**src/rtl/ctrl_decode_pipe_if.sv**
```systemverilog
// rtl/ctrl_decode_pipe_if.sv - D-stage inputs and E-stage control outputs of the decode/issue stage
interface ctrl_decode_pipe_if;
    logic [31:0] instr_d;
    logic        valid_d;
    logic        flush_e;
    logic [2:0]  imm_src_d;
    logic        stall_d;
    logic        valid_e;
    logic        reg_write_e;
    logic        alu_src_e;
    logic        mem_write_e;
    logic        jump_e;
    logic        branch_e;
    logic        jal_src_e;
    logic        u_src_e;
    logic        uo_control_e;
    logic        muldiv_e;
    logic        illegal_e;
    logic [1:0]  result_src_e;
    logic [1:0]  alu_op_e;
    logic [4:0]  rd_e;
    logic        div_busy;

    modport master (
        output instr_d, valid_d, flush_e,
        input  imm_src_d, stall_d, valid_e, reg_write_e, alu_src_e, mem_write_e,
               jump_e, branch_e, jal_src_e, u_src_e, uo_control_e, muldiv_e,
               illegal_e, result_src_e, alu_op_e, rd_e, div_busy
    );

    modport slave (
        input  instr_d, valid_d, flush_e,
        output imm_src_d, stall_d, valid_e, reg_write_e, alu_src_e, mem_write_e,
               jump_e, branch_e, jal_src_e, u_src_e, uo_control_e, muldiv_e,
               illegal_e, result_src_e, alu_op_e, rd_e, div_busy
    );
endinterface

```
**src/rtl/ctrl_decode_pipe.sv**
```systemverilog
// rtl/ctrl_decode_pipe.sv - RV32I decode, D/E control register, load-use and divide-hold stall
module ctrl_decode_pipe #(
    parameter bit          ENABLE_M   = 1'b0,
    parameter int unsigned DIV_CYCLES = 8,
    parameter bit          RD0_GATE   = 1'b1
) (
    input  logic               clk,
    input  logic               rst_n,
    ctrl_decode_pipe_if.slave  bus
);
    localparam int CW = $clog2(DIV_CYCLES + 1);
    localparam logic [CW-1:0] DIV_LOAD = CW'(DIV_CYCLES - 1);

    typedef struct packed {
        logic       regWrite;
        logic       aluSrc;
        logic       memWrite;
        logic       jump;
        logic       branch;
        logic       jalSrc;
        logic       uSrc;
        logic       uoControl;
        logic       muldiv;
        logic       illegal;
        logic [1:0] resultSrc;
        logic [1:0] aluOp;
        logic [4:0] rd;
    } ctl_t;

    logic [6:0] opcode;
    logic [4:0] rdField, rs1, rs2;
    logic [6:0] funct7;
    ctl_t       dec, eCtl;
    logic [2:0] immSrc;
    logic       usesRs1, usesRs2;
    logic       eValid;
    logic [CW-1:0] divCnt;
    logic       divBusy, loadUse, isDiv;

    assign opcode  = bus.instr_d[6:0];
    assign rdField = bus.instr_d[11:7];
    assign rs1     = bus.instr_d[19:15];
    assign rs2     = bus.instr_d[24:20];
    assign funct7  = bus.instr_d[31:25];

    always_comb begin
        dec     = '0;
        immSrc  = 3'b000;
        usesRs1 = 1'b0;
        usesRs2 = 1'b0;
        case (opcode)
            7'b0110011: begin
                dec.regWrite = 1'b1; dec.aluOp = 2'b10; usesRs1 = 1'b1; usesRs2 = 1'b1;
                if (ENABLE_M && funct7 == 7'b0000001) begin
                    dec.aluOp = 2'b11; dec.muldiv = 1'b1;
                end
            end
            7'b0010011: begin
                dec.regWrite = 1'b1; dec.aluSrc = 1'b1; dec.aluOp = 2'b10; usesRs1 = 1'b1;
            end
            7'b0000011: begin
                dec.regWrite = 1'b1; dec.aluSrc = 1'b1; dec.resultSrc = 2'b01; usesRs1 = 1'b1;
            end
            7'b0100011: begin
                dec.aluSrc = 1'b1; dec.memWrite = 1'b1; immSrc = 3'b001;
                usesRs1 = 1'b1; usesRs2 = 1'b1;
            end
            7'b1100011: begin
                dec.branch = 1'b1; dec.aluOp = 2'b01; immSrc = 3'b010;
                usesRs1 = 1'b1; usesRs2 = 1'b1;
            end
            7'b1101111: begin
                dec.regWrite = 1'b1; dec.jump = 1'b1; dec.resultSrc = 2'b10; immSrc = 3'b011;
            end
            7'b1100111: begin
                dec.regWrite = 1'b1; dec.jump = 1'b1; dec.jalSrc = 1'b1;
                dec.resultSrc = 2'b10; usesRs1 = 1'b1;
            end
            7'b0110111: begin
                dec.regWrite = 1'b1; dec.resultSrc = 2'b11; immSrc = 3'b100; dec.uoControl = 1'b1;
            end
            7'b0010111: begin
                dec.regWrite = 1'b1; dec.resultSrc = 2'b11; immSrc = 3'b100; dec.uSrc = 1'b1;
            end
            default: dec.illegal = 1'b1;
        endcase
        // Illegal encodings carry no destination so they can never trigger a hazard.
        dec.rd = dec.illegal ? 5'd0 : rdField;
        if (rdField == 5'd0 && (RD0_GATE || opcode == 7'b0010011))
            dec.regWrite = 1'b0;
    end

    assign isDiv   = dec.muldiv & bus.instr_d[14];
    assign divBusy = (divCnt != '0);
    assign loadUse = bus.valid_d & eValid & (eCtl.resultSrc == 2'b01) & (eCtl.rd != 5'd0) &
                     ((usesRs1 & (rs1 == eCtl.rd)) | (usesRs2 & (rs2 == eCtl.rd)));

    always_ff @(posedge clk or negedge rst_n) begin
        if (!rst_n) begin
            eValid <= 1'b0;
            eCtl   <= '0;
            divCnt <= '0;
        end else if (bus.flush_e) begin
            eValid <= 1'b0;
            eCtl   <= '0;
            divCnt <= '0;
        end else if (divBusy) begin
            divCnt <= divCnt - CW'(1);
        end else if (loadUse) begin
            eValid <= 1'b0;
            eCtl   <= '0;
        end else begin
            eValid <= bus.valid_d;
            eCtl   <= bus.valid_d ? dec : '0;
            if (bus.valid_d && isDiv)
                divCnt <= DIV_LOAD;
        end
    end

    assign bus.imm_src_d    = immSrc;
    assign bus.stall_d      = loadUse | divBusy;
    assign bus.valid_e      = eValid;
    assign bus.reg_write_e  = eCtl.regWrite;
    assign bus.alu_src_e    = eCtl.aluSrc;
    assign bus.mem_write_e  = eCtl.memWrite;
    assign bus.jump_e       = eCtl.jump;
    assign bus.branch_e     = eCtl.branch;
    assign bus.jal_src_e    = eCtl.jalSrc;
    assign bus.u_src_e      = eCtl.uSrc;
    assign bus.uo_control_e = eCtl.uoControl;
    assign bus.muldiv_e     = eCtl.muldiv;
    assign bus.illegal_e    = eCtl.illegal;
    assign bus.result_src_e = eCtl.resultSrc;
    assign bus.alu_op_e     = eCtl.aluOp;
    assign bus.rd_e         = eCtl.rd;
    assign bus.div_busy     = divBusy;
endmodule

```
**src/flat_wrapper.sv**
```systemverilog
// flat-port wrapper written by rule: the top's interface ports become plain ports
module ctrl_decode_pipe_flat 
#(
    parameter bit          ENABLE_M   = 1'b0,
    parameter int unsigned DIV_CYCLES = 8,
    parameter bit          RD0_GATE   = 1'b1
)
  (clk, rst_n, bus_instr_d, bus_valid_d, bus_flush_e, bus_imm_src_d, bus_stall_d, bus_valid_e, bus_reg_write_e, bus_alu_src_e, bus_mem_write_e, bus_jump_e, bus_branch_e, bus_jal_src_e, bus_u_src_e, bus_uo_control_e, bus_muldiv_e, bus_illegal_e, bus_result_src_e, bus_alu_op_e, bus_rd_e, bus_div_busy);
  ctrl_decode_pipe_if bus_i ();
  input  logic clk;
  input  logic rst_n;
  input wire logic [$bits(bus_i.instr_d)-1:0] bus_instr_d;
  input wire logic [$bits(bus_i.valid_d)-1:0] bus_valid_d;
  input wire logic [$bits(bus_i.flush_e)-1:0] bus_flush_e;
  output wire logic [$bits(bus_i.imm_src_d)-1:0] bus_imm_src_d;
  output wire logic [$bits(bus_i.stall_d)-1:0] bus_stall_d;
  output wire logic [$bits(bus_i.valid_e)-1:0] bus_valid_e;
  output wire logic [$bits(bus_i.reg_write_e)-1:0] bus_reg_write_e;
  output wire logic [$bits(bus_i.alu_src_e)-1:0] bus_alu_src_e;
  output wire logic [$bits(bus_i.mem_write_e)-1:0] bus_mem_write_e;
  output wire logic [$bits(bus_i.jump_e)-1:0] bus_jump_e;
  output wire logic [$bits(bus_i.branch_e)-1:0] bus_branch_e;
  output wire logic [$bits(bus_i.jal_src_e)-1:0] bus_jal_src_e;
  output wire logic [$bits(bus_i.u_src_e)-1:0] bus_u_src_e;
  output wire logic [$bits(bus_i.uo_control_e)-1:0] bus_uo_control_e;
  output wire logic [$bits(bus_i.muldiv_e)-1:0] bus_muldiv_e;
  output wire logic [$bits(bus_i.illegal_e)-1:0] bus_illegal_e;
  output wire logic [$bits(bus_i.result_src_e)-1:0] bus_result_src_e;
  output wire logic [$bits(bus_i.alu_op_e)-1:0] bus_alu_op_e;
  output wire logic [$bits(bus_i.rd_e)-1:0] bus_rd_e;
  output wire logic [$bits(bus_i.div_busy)-1:0] bus_div_busy;
  assign bus_i.instr_d = bus_instr_d;
  assign bus_i.valid_d = bus_valid_d;
  assign bus_i.flush_e = bus_flush_e;
  assign bus_imm_src_d = bus_i.imm_src_d;
  assign bus_stall_d = bus_i.stall_d;
  assign bus_valid_e = bus_i.valid_e;
  assign bus_reg_write_e = bus_i.reg_write_e;
  assign bus_alu_src_e = bus_i.alu_src_e;
  assign bus_mem_write_e = bus_i.mem_write_e;
  assign bus_jump_e = bus_i.jump_e;
  assign bus_branch_e = bus_i.branch_e;
  assign bus_jal_src_e = bus_i.jal_src_e;
  assign bus_u_src_e = bus_i.u_src_e;
  assign bus_uo_control_e = bus_i.uo_control_e;
  assign bus_muldiv_e = bus_i.muldiv_e;
  assign bus_illegal_e = bus_i.illegal_e;
  assign bus_result_src_e = bus_i.result_src_e;
  assign bus_alu_op_e = bus_i.alu_op_e;
  assign bus_rd_e = bus_i.rd_e;
  assign bus_div_busy = bus_i.div_busy;
  ctrl_decode_pipe #(.ENABLE_M(ENABLE_M), .DIV_CYCLES(DIV_CYCLES), .RD0_GATE(RD0_GATE)) u_core (.clk(clk), .rst_n(rst_n), .bus(bus_i));
endmodule
```
**config.mk**
```make
export PLATFORM = asap7
export DESIGN_NAME = ctrl_decode_pipe_flat
export DESIGN_NICKNAME = d
export VERILOG_FILES = /design/src/rtl/ctrl_decode_pipe_if.sv /design/src/rtl/ctrl_decode_pipe.sv /design/src/flat_wrapper.sv
export SDC_FILE = /design/constraint.sdc
export NUM_CORES = 1
export LEC_CHECK = 0
export BUFFER_PORTS_ARGS = -buffer_cell BUFx2_ASAP7_75t_R
export CAP_MARGIN = 20
export CORE_MARGIN = 2
export CORE_UTILIZATION = 50
export CORNER = BC
export CTS_CLUSTER_DIAMETER = 8
export DETAILED_ROUTE_END_ITERATION = 10
export PLACE_DENSITY = 0.77
export SLEW_MARGIN = 20
export SYNTH_ARGS = -nofsm -noshare
export SYNTH_HDL_FRONTEND = slang
export SYNTH_SLANG_ARGS = --single-unit
```
**constraint.sdc**
```tcl
# times in ps, capacitances in fF
create_clock -name clk -period 250 [get_ports clk]
set_input_delay 37.5 -clock clk [delete_from_list [all_inputs] [get_ports clk]]
set_output_delay 37.5 -clock clk [all_outputs]
set_load 2 [all_outputs]
```
---- Word level (Yosys, flattened, before mapping) ----
Index checks and enable logic that the tools add are counted.
storage, ports and cells
  output and inout bits ................... 25
  word-level logic and storage cells ...... 74
  register bits ........................... 24
  input bits .............................. 36
cells by class
  reduce and logical (&&, ||, !) cells .... 12
  bitwise operators ....................... 8
  add/sub/neg operators ................... 1
  mux-type cells .......................... 25
  equal/unequal tests ..................... 13
operator list
  operator                                          count
  2-to-1 mux 19 bit                                 4
  == test 7 x 6 -> 1 bit, second input constant     3
  == test 7 bit, second input constant              3
  2-to-1 mux 1 bit                                  15
  == test 7 x 5 -> 1 bit, second input constant     2
  case mux 3 bit (4 select lines)                   1
  == test 5 bit                                     2
  OR reduction 9 bit                                1
  2-to-1 mux 4 bit                                  2
  == test 7 x 2 -> 1 bit, second input constant     1
  OR reduction 7 bit                                1
  bitwise AND 1 bit                                 6
  case mux 2 bit (3 select lines)                   1
  OR reduction 2 bit                                3
  OR reduction 3 bit                                2
  OR reduction 6 bit                                1
  logical NOT 5 bit                                 1
  2-to-1 mux 5 bit                                  1
  nonzero test 5 bit                                1
  case mux 2 bit (2 select lines)                   1
  nonzero test 4 bit                                1
  subtractor 4 x 1 -> 4 bit, second input constant  1
  == test 2 x 1 -> 1 bit, second input constant     1
  != test 2 bit, second input constant              1
  2 further kinds                                   3

---- Depth between registers and ports, before layout ----
Gate-level depths: netlist of run 1.
  word-level depth ........................ 9
  mapped depth ............................ 6
  depth with buffers taken out ............ 5

---- Worst setup path after synthesis of run 1 ----
OpenSTA, ideal clock, no wires.
  path kind ............................... reg-to-output
  from .................................... reg u_core.eCtl, in the netlist u_core.bus.rd_e[3]
  to ...................................... out bus_stall_d
  data required time ...................... 212.5 ps
  path buffers ............................ 1
  data arrival time ....................... 181.5 ps
  path slack .............................. 31.0 ps
  cell stages (with the launch flop) ...... 7
  cells stage by stage .................... DFFASRHQNx1 AO22x1 OR4x1 OR5x1 AO21x2 BUFx6f NAND2x1
on the way
  word-level cells in the longest chain between the ends .. 5
RTL lines
  element                   RTL line                 RTL
  start: declaration        ctrl_decode_pipe.sv:33   ctl_t dec, eCtl;
  start signal: assignment  ctrl_decode_pipe.sv:114  eCtl <= bus.valid_d ? dec : '0;
  == test 5 bit             ctrl_decode_pipe.sv:96   ((usesRs1 & (rs1 == eCtl.rd)) | (usesRs2 & (rs2 == eCtl.rd)));
  bitwise AND 1 bit         ctrl_decode_pipe.sv:96
  OR 1 bit                  ctrl_decode_pipe.sv:96
  bitwise AND 1 bit (*)     ctrl_decode_pipe.sv:95   assign loadUse = bus.valid_d & eValid & (eCtl.resultSrc == 2'b01) & (eCtl.rd != 5'd0) &
  OR 1 bit (*)              ctrl_decode_pipe.sv:121  assign bus.stall_d = loadUse | divBusy;
  end: declaration          flat_wrapper.sv:16       output wire logic [$bits(bus_i.stall_d)-1:0] bus_stall_d;
Mark *: on every way between the ends. The rest lies on a longest branch, timed or not.

---- Worst setup path after layout of run 1 ----
  from .................................... reg u_core.eCtl, in the netlist u_core.bus.rd_e[0]
  to ...................................... out bus_stall_d
Same word-level chain as after synthesis.

==> results_dict.tcl, run 1 <==
set metrics [dict create \
    status "complete, but fails checks" \
    violations "setup timing" \
    arrival_ps 215 \
    routed_wl_um 503 \
    critPathBufInv 2 \
    grt_pass1_vias 1655 \
    fp.dieArea_um2 107 \
    cp_data_required_time_ps 213 \
    wl_per_cell_um 1.86 \
    fin_crit_ps 253 \
    p_per_area_nw_per_um2 11800 \
    relSlewSlack_pct 73.5 \
    cts_buffers 3 \
    max_stage_delay_ps 50 \
    path_depth 7 \
    via_per_inst 6.38 \
    final_layout_size_suffix_gt1_share_pct 41.9 \
    max-vdd-ir-drop_mv 3.50 \
    fin_crit_sh_pct 101 \
    crit_end "bus_stall_d" \
    ys_seq_elements 22 \
    clock_latency_ps 35 \
    fmax_mhz 3960 \
    finish.utilization_pct 71.1 \
    r2r_end "u_core.bus.rd_e[4]" \
    critPathTopFamily "simple AND/OR/NAND/NOR gates" \
    m3WireLength_um 243 \
    worst-path-max-fanout 3 \
    setup_viol 1 \
    ys_warn_count 1 \
    route.vias.total 1730 \
    numPortBuffers 49 \
    rsz0062_at_grt "yes" \
    grt_remaining_overflow 0 \
    seq_area_frac_synth_pct 41.5 \
    worst_hold_path_type "input pin to async pin" \
    cts_tree "built" \
    die_w_um 10.3 \
    fin_nets 264 \
    slew_violations 0 \
    path_class "register to output port" \
    drt_iter0_markers 31 \
    synth_cell_types 28 \
    diodes 0 \
    grt_usage_pct 5.67 \
    m4_length_um 50 \
    drc_errors 0 \
    routabilityCongestion 0.503 \
    synthCells 151 \
    cts_buffer_depth 2 \
    cp-start-kind "register" \
    root_buffer "BUFx2" \
    worstSetupStartpoint "u_core.bus.rd_e[0]" \
    hpwl_um 415 \
    grt_max_degree 23 \
    rr_worst_depth 5 \
    path_cells "BUFx3, XNOR2x2, OR4x1, OR3x1, AO21x2, NAND2x1, BUFx3" \
    hold_viol 0 \
    start_util_pct 54.0 \
    cpMostUsedCell "BUFx3" \
    core_um2 37.2 \
    ff2ff_setup_slack_ps 30 \
    syn_area_um2 20.1 \
    grt_first_pass_wirelength_um 809 \
    leakage_nw 14.3 \
    avgSynthCellArea_um2 0.133 \
    synthToLayoutAreaGrowth_pct 31.6 \
    clk_pin_slew_ps 26 \
    drt-m2-wl_um 177 \
    layout_setup_ws_ps -2.74 \
    max_cap_viol_count 0 \
    worstMarginPinSlew_ps 84.8 \
    clock-sinks 22 \
    fin_skew_ps 2.68 \
    antenna_left 0 \
    htree_num_levels 1 \
    cts_hold_buf 0 \
    cp-end-kind "output port" \
    num_rows 22 \
    io_pins 61 \
    dp_slack_ps 32.4 \
    r2r-start "u_core.divCnt[0]" \
    final_common_cell "BUFx2" \
    layout_common_cells "BUFx2, INVx1, AND3x1" \
    crit_slowest_cell "DFFASRHQNx1" \
    first_pass_iters 3 \
    die_h_um 10.3 \
]
stage by stage:
stage / setup TNS [ps] / power (mW) / cells / hold slack [ps] / instance area (µm²)
global placement: 0 / 0.237 / 262 / 38.6 / 25.6
detailed placement: 0 / 0.239 / 262 / 39.3 / 25.6
CTS: -2.20 / 0.314 / 270 / 8.57 / 26.4
finish: -2.74 / 0.312 / 271 / 8.38 / 26.5
floorplan: 0 / 0.198 / 172 / 20.6 / 21.0
global route: -6.99 / 0.325 / 271 / 6.99 / 26.5
worst reg2reg max path, stage delays in order (launching register included):
cell and delay [ps]:
DFFASRHQNx1 58, AND3x1 31, AND2x2 22, AND3x1 51, AND3x1 30, AO21x2 16
synthesized netlist by cell type:
| master | n | area share (%) |
|---|---|---|
| BUFx3 | 1 | 0.44 |
| OA31x2 | 1 | 1.1 |
| AND5x1 | 3 | 1.7 |
| NAND2x1 | 2 | 0.87 |
| AO211x2 | 1 | 1.2 |
| OA21x2 | 4 | 2.0 |
| AND2x2 | 6 | 2.6 |
| TIEHIx1 | 1 | 0.22 |
| NOR2x1 | 2 | 0.87 |
| BUFx2 | 4 | 1.5 |
| AND4x1 | 2 | 1.0 |
| AOI21x1 | 1 | 0.58 |
| AO32x1 | 2 | 1.2 |
| OR3x1 | 2 | 0.87 |
| OR2x2 | 2 | 0.87 |
| OAI22x1 | 2 | 1.5 |
| OR4x1 | 3 | 1.5 |
| TIELOx1 | 1 | 0.22 |
| OA211x2 | 2 | 1.2 |
| AND3x1 | 25 | 11 |
| XNOR2x2 | 8 | 6.4 |
| INVx1 | 28 | 6.1 |
| AO21x2 | 10 | 5.1 |
| AO22x1 | 5 | 3.3 |
| OR5x1 | 3 | 1.7 |
| BUFx6f | 1 | 0.73 |
| DFFASRHQNx1 | 22 | 41 |
| AO21x1 | 7 | 3.0 |
per-layer routing:
layer	up-vias	track usage (%)	share of wire [%]
M3	133	11.3	48
M4	31	1.86	9.9
M1	650	-	-
M7	-	0	0
M6	0	0	0
M5	0	2.82	6.2
M2	916	11.7	35
cells by family after synthesis:
family                 synth area share [%]
flip-flops                             41.5
buffers and inverters                  8.70
XOR/XNOR                               6.38
AND/OR/NAND/NOR                        23.0
other                                 0.435
AO/OA/AOI/OAI                          20.0
registers in the layout (all words and copies together) (netlist names):
name / cells
u_core.divCnt: 4
u_core.bus.valid_e: 1
u_core.bus.jal_src_e: 1
u_core.bus.jump_e: 1
u_core.bus.u_src_e: 1
u_core.bus.mem_write_e: 1
u_core.bus.alu_src_e: 1
u_core.bus.reg_write_e: 1
u_core.bus.uo_control_e: 1
u_core.bus.result_src_e: 2
u_core.bus.illegal_e: 1
u_core.bus.branch_e: 1
u_core.bus.alu_op_e: 1
u_core.bus.rd_e: 5
power breakdown:
part	switching (mW)	internal [mW]	total [mW]
registers	0.0107	0.0929	0.104
logic	0.0764	0.0582	0.135
clock network	0.0398	0.0344	0.0742
layout make-up:
class,instances,area [µm²]
inverters,28,1.22
tie cells,23,1.01
clock buffers,4,0.394
flip-flops and latches,22,8.34
fillers,199,10.7
repair buffers,57,4.29
well taps,44,1.28
multi-input cells,93,9.93
what timing repair did:
action	CTS	global route
gates resized for setup	1	0
setup buffers	4	1
pin swaps	2	1
endpoints found under the setup margin	1	1
worst min-delay path by stage:
stage	from	endpoint	slack, ps
after CTS	rst_n	u_core.bus.rd_e[1]	9
after detailed placement	u_core.bus.illegal_e	u_core.bus.illegal_e	39
after global placement	u_core.bus.illegal_e	u_core.bus.illegal_e	39
after floorplan	rst_n	u_core.bus.alu_op_e[1]	21
after global routing	rst_n	u_core.bus.jal_src_e	7
final	rst_n	u_core.bus.jal_src_e	8
Power figures use the tool's default switching activity.
==> run 2, diff against run 1 <==
Settings changed: ABC_AREA set to 1, PLACE_DENSITY 0.77 to 0.76.
==> run 2 against run 1 <==
The flow now finishes without violations. Global-route usage shrank 0.49 points. Register-to-register slack improved by 19 ps. Total power is 20% higher. Non-clock buffer count fell by 8. Critical path type unchanged. Highest routed layer unchanged. Critical endpoint unchanged. Worst setup slack improved by 26 ps.
==> results_dict.tcl, run 2 <==
set metrics [dict create \
    status "complete, no violations" \
    pwr-share-comb_pct 54.3 \
    worstMarginPinSlew_ps 98.4 \
    ys_warn_count 1 \
    core_um2 43.4 \
    wl_per_cell_um 1.67 \
    fillers 256 \
    grt_first_pass_wirelength_um 770 \
    layout_common_cells "BUFx2, NAND2x1, INVx1" \
    drt-m2-wl_um 176 \
    ys_top_cells_by_area "DFFASRHQNx1, OAI21x1, NAND2x1" \
    cp_data_required_time_ps 213 \
    drt_iter0_markers 20 \
    die_h_um 10.8 \
    p_per_area_nw_per_um2 13200 \
    fin_skew_ps 3.72 \
    m3WireLength_um 223 \
    grt_remaining_overflow 0 \
    arrival_ps 189 \
    hpwl_um 412 \
    tns_ps 0 \
    p_switching_mw 0.181 \
    cp-start-kind "register" \
    antenna_left 0 \
    diodes 0 \
    fmax_mhz 4410 \
    grt_usage_pct 5.18 \
    fin_crit_ps 227 \
    synth_top_area_cell "DFFASRHQNx1" \
    drc_errors 0 \
    max_cap_viol_count 0 \
    cts_buffers 3 \
    fin_nets 282 \
    hold_viol 0 \
    via_per_inst 5.64 \
    seq_power_share_pct 30.8 \
    clock-sinks 22 \
    cp-end-kind "output port" \
    synth_common_cells "NAND2x1, INVx1, OAI21x1" \
    yosysTopAreaCellShare_pct 36.2 \
    p_int_mw 0.194 \
    synth_comb_area_leader "simple AND/OR/NAND/NOR gates" \
    routed_wl_um 487 \
    cts_resized 0 \
    num_rows 24 \
    clkPwrFrac_pct 14.8 \
    final_common_cell "BUFx2" \
    avgSynthCellArea_um2 0.130 \
    route.vias.total 1646 \
    clk_pin_slew_ps 28 \
    postCtsSetupRepairBufs 0 \
    worst_hold_path_type "input pin to async pin" \
    start_util_pct 53.1 \
    synthFlopType "DFFASRHQNx1" \
    holdWs_ps 7.67 \
    relSlewSlack_pct 69.2 \
    syn_area_um2 23.1 \
    synth-simple-area-share_pct 30.6 \
    leakage_nw 14.7 \
    synth-compound-area-share_pct 16.1 \
    ys_seq_elements 22 \
    synth-async-reset-ratio_pct 100 \
    slew_violations 0 \
    path_class "register to output port" \
    grt_pass1_vias 1618 \
    htree_num_levels 1 \
    die_w_um 10.8 \
    setup_viol 0 \
    routabilityCongestion 0.561 \
    synth_fa_ha_area_share_pct 0 \
    rr_worst_depth 7 \
    final_layout_size_suffix_gt1_share_pct 34.8 \
    seq_area_frac_synth_pct 36.2 \
    root_buffer "BUFx2" \
    synth_cell_types 28 \
    first_pass_iters 2 \
    fp.dieArea_um2 116 \
    cts_tree "built" \
    synth.most_common_cell "NAND2x1" \
    worst-path-max-fanout 3 \
    cts_buffer_depth 2 \
    synthToLayoutAreaGrowth_pct 23.6 \
    layout_setup_ws_ps 23.4 \
    cts_hold_buf 0 \
    grt_max_degree 23 \
    synthCells 177 \
    clock_latency_ps 35 \
    dp_slack_ps 37.2 \
    synthXorXnorAreaFrac_pct 6.96 \
    io_pins 61 \
    max-vdd-ir-drop_mv 4.57 \
    switching_share_pct 48.2 \
    fin_crit_sh_pct 90.6 \
    numPortBuffers 49 \
    largest_reg_flops 5 \
    m4_length_um 60 \
    rsz0062_at_grt "no" \
]
==> run 2: cell count changes after synthesis, sizes merged, moves of 3 or more <==
cell	change
XOR2	+3
AND3	-22
INV	+6
AO21	-17
NOR2	+14
NAND2	+37
OAI21	+26
OR4	-3
AND5	-3
AO22	-5
==> run 2: critical path, cell delays in order (launching register included) <==
cell and delay (ps):
DFFASRHQNx1 54, XNOR2x2 30, NOR2x1 8, AND3x1 19, AOI21x1 15, OAI21x1 11, BUFx2 17
==> run 2: metal layers <==
| layer | GRT usage (%) | up-vias | part of all wire (%) |
|---|---|---|---|
| M7 | 0 | - | 0 |
| M3 | 10.3 | 106 | 46 |
| M5 | 1.42 | 0 | 5.5 |
| M2 | 11.1 | 863 | 36 |
| M6 | 0 | 0 | 0 |
| M4 | 2.41 | 26 | 12 |
| M1 | - | 651 | - |
==> run 2: final cells by class <==
cell class                      instances  area (µm²)  share of cell area [%]
Inverter                               34        1.59                    5.58
Sequential cell                        22        8.34                    29.3
Timing Repair Buffer                   49        3.57                    12.5
Tie cell                               23        1.01                    3.53
Multi-Input combinational cell        113        12.4                    43.4
Tap cell                               48        1.40                    4.91
Clock buffer                            3       0.219                   0.768
==> run 2: through the flow <==
| stage | power (mW) | std cells | utilization [%] | instance area (µm²) |
|---|---|---|---|---|
| floorplan | 0.290 | 198 | - | 24.0 |
| global placement | 0.323 | 289 | 65.2 | 28.3 |
| detailed placement | 0.324 | 289 | 65.2 | 28.3 |
| CTS | 0.377 | 292 | 65.7 | 28.5 |
| global route | 0.390 | 292 | 65.7 | 28.5 |
| finish | 0.375 | 292 | 65.7 | 28.5 |
==> run 2: cell families (layout without fill, tap and decap cells) <==
family | count (synthesis) | after routing
compound gates | 32 | 32
xor+xnor | 10 | 10
buf+inv | 40 | 86
flops | 22 | 22
other cells | 2 | 23
simple gates | 71 | 71
==> run 2: power by group through the flow <==
| stage | Combinational, mW | Clock (mW) | Sequential [mW] |
|---|---|---|---|
| 2_1_floorplan | 0.173 | 0 | 0.117 |
| 3_3_place_gp | 0.204 | 0 | 0.119 |
| 3_5_place_dp | 0.205 | 0 | 0.119 |
| 4_1_cts | 0.205 | 0.0558 | 0.116 |
| 5_1_grt | 0.214 | 0.0596 | 0.117 |
| 6_report | 0.204 | 0.0556 | 0.116 |
==> run 2: path summary, 6_finish.rpt <==
check	slack, ps	to	startpoint
min in group clk	16	u_core.bus.rd_e[1]	bus_instr_d[8]
min	8	u_core.divCnt[1]	rst_n
max reg2reg	48	u_core.bus.jal_src_e	u_core.bus.rd_e[1]
max in group asynchronous	224	u_core.bus.branch_e	rst_n
max	23	bus_stall_d	u_core.bus.rd_e[1]
min reg2reg	39	u_core.bus.valid_e	u_core.bus.valid_e
==> run 3, diff against run 2 <==
Settings changed: CORE_UTILIZATION 50 to 52, PLACE_DENSITY 0.76 to 0.78.
==> run 3 against run 2 <==
Global-route usage is 0.33 points lower. Core utilization is 1.1 points higher. Fmax is 0.23% lower. First-iteration DRC count is 25% lower. Sequential power hardly changed.
==> results_dict.tcl, run 3 (synthesis gave the netlist of run 2 again) <==
set metrics [dict create \
    cts_buffer_depth 2 \
    slew_violations 0 \
    cts_tree "built" \
    final_layout_size_suffix_gt1_share_pct 34.8 \
    grt_first_pass_wirelength_um 708 \
    grt_max_degree 23 \
    clock-sinks 22 \
    worst-path-max-fanout 3 \
    io_pins 61 \
    synthToLayoutAreaGrowth_pct 23.6 \
    core_um2 42.7 \
    max_cap_viol_count 0 \
    routed_wl_um 438 \
    cts_buffers 3 \
    numPortBuffers 49 \
    grt_usage_pct 4.85 \
    drc_errors 0 \
    fin_crit_ps 227 \
    fmax_mhz 4400 \
    fin_area_um2 28.5 \
    leakage_nw 14.7 \
    fin_crit_sh_pct 90.8 \
    holdWs_ps 10.2 \
    finish.utilization_pct 66.7 \
    worst_hold_path_type "input pin to async pin" \
    power_mw 0.372 \
    final_common_cell "BUFx2" \
    fp.dieArea_um2 114 \
    fin_skew_ps 3.04 \
    start_util_pct 54.0 \
    die_w_um 10.7 \
    cts_resized 0 \
    root_buffer "BUFx2" \
    status "complete, no violations" \
    cts_hold_buf 0 \
    antenna_left 0 \
    largest_reg_flops 5 \
    fin_nets 282 \
    grt_remaining_overflow 0 \
    max-vdd-ir-drop_mv 3.68 \
    route.vias.total 1630 \
    wl_per_cell_um 1.50 \
    tns_ps 0 \
    setup_viol 0 \
    relSlewSlack_pct 69.8 \
    cp_data_required_time_ps 213 \
    diodes 0 \
    p_per_area_nw_per_um2 13100 \
    drt_iter0_markers 15 \
    htree_num_levels 1 \
    clock_latency_ps 34 \
    first_pass_iters 2 \
    fillers 238 \
    path_class "register to output port" \
    die_h_um 10.7 \
    routabilityCongestion 0.536 \
    via_per_inst 5.58 \
    worstMarginPinSlew_ps 96.8 \
    arrival_ps 190 \
    rsz0062_at_grt "no" \
    postCtsSetupRepairBufs 0 \
    cp-end-kind "output port" \
    cp-start-kind "register" \
    num_rows 24 \
    hpwl_um 378 \
    postPlaceCellArea_um2 28.3 \
    hold_viol 0 \
    layout_common_cells "BUFx2, NAND2x1, INVx1" \
    ff2ff_setup_slack_ps 50 \
    grt_pass1_vias 1500 \
    clk_pin_slew_ps 26 \
]
## run 3: cell counts in the layout (fill, tap and decap cells not counted)
No cell type changed its count.
## run 3: critical path: stages, from the launching register on
cell	delay [ps]
DFFASRHQNx1	55
XNOR2x2	30
NOR2x1	8
AND3x1	19
AOI21x1	14
OAI21x1	11
BUFx2	17
## run 3: routing by layer
layer,wire length [µm],GRT usage [%],share of wire (%)
M7,0,0,0
M6,0,0,0
M3,187,8.55,43
M5,30,2.54,6.8
M2,166,10.5,38
M4,53,2.36,12
## run 3: final cells by class
type	instances	area [µm²]	area share (%)
clock buffers	3	0.219	0.768
multi-input cells	113	12.4	43.4
flip-flops and latches	22	8.34	29.3
tie cells	23	1.01	3.53
repair buffers	49	3.57	12.5
inverters	34	1.59	5.58
well taps	48	1.40	4.91
## run 3: path summary, 6_finish.rpt
| kind | startpoint | endpoint | cells past startpoint |
|---|---|---|---|
| min in group clk | bus_instr_d[9] | u_core.bus.rd_e[2] | 3 |
| setup reg to reg | u_core.bus.rd_e[1] | u_core.bus.uo_control_e | 7 |
| max in group asynchronous | rst_n | u_core.bus.rd_e[1] | 1 |
| hold reg to reg | u_core.bus.valid_e | u_core.bus.valid_e | 1 |
| setup / recovery | u_core.bus.rd_e[1] | bus_stall_d | 6 |
| hold / removal | rst_n | u_core.bus.alu_op_e[1] | 1 |
## run 3: stage by stage
step / setup slack (ps) / cells
floorplan: 73.4 / 198
global placement: 40.7 / 289
detailed placement: 40.1 / 289
CTS: 22.3 / 292
global route: 14.9 / 292
finish: 22.9 / 292
## run 3: power by group
| group | switching (mW) | internal [mW] |
|---|---|---|
| sequential | 0.0122 | 0.103 |
| clock | 0.0376 | 0.0165 |
| combinational | 0.128 | 0.0746 |
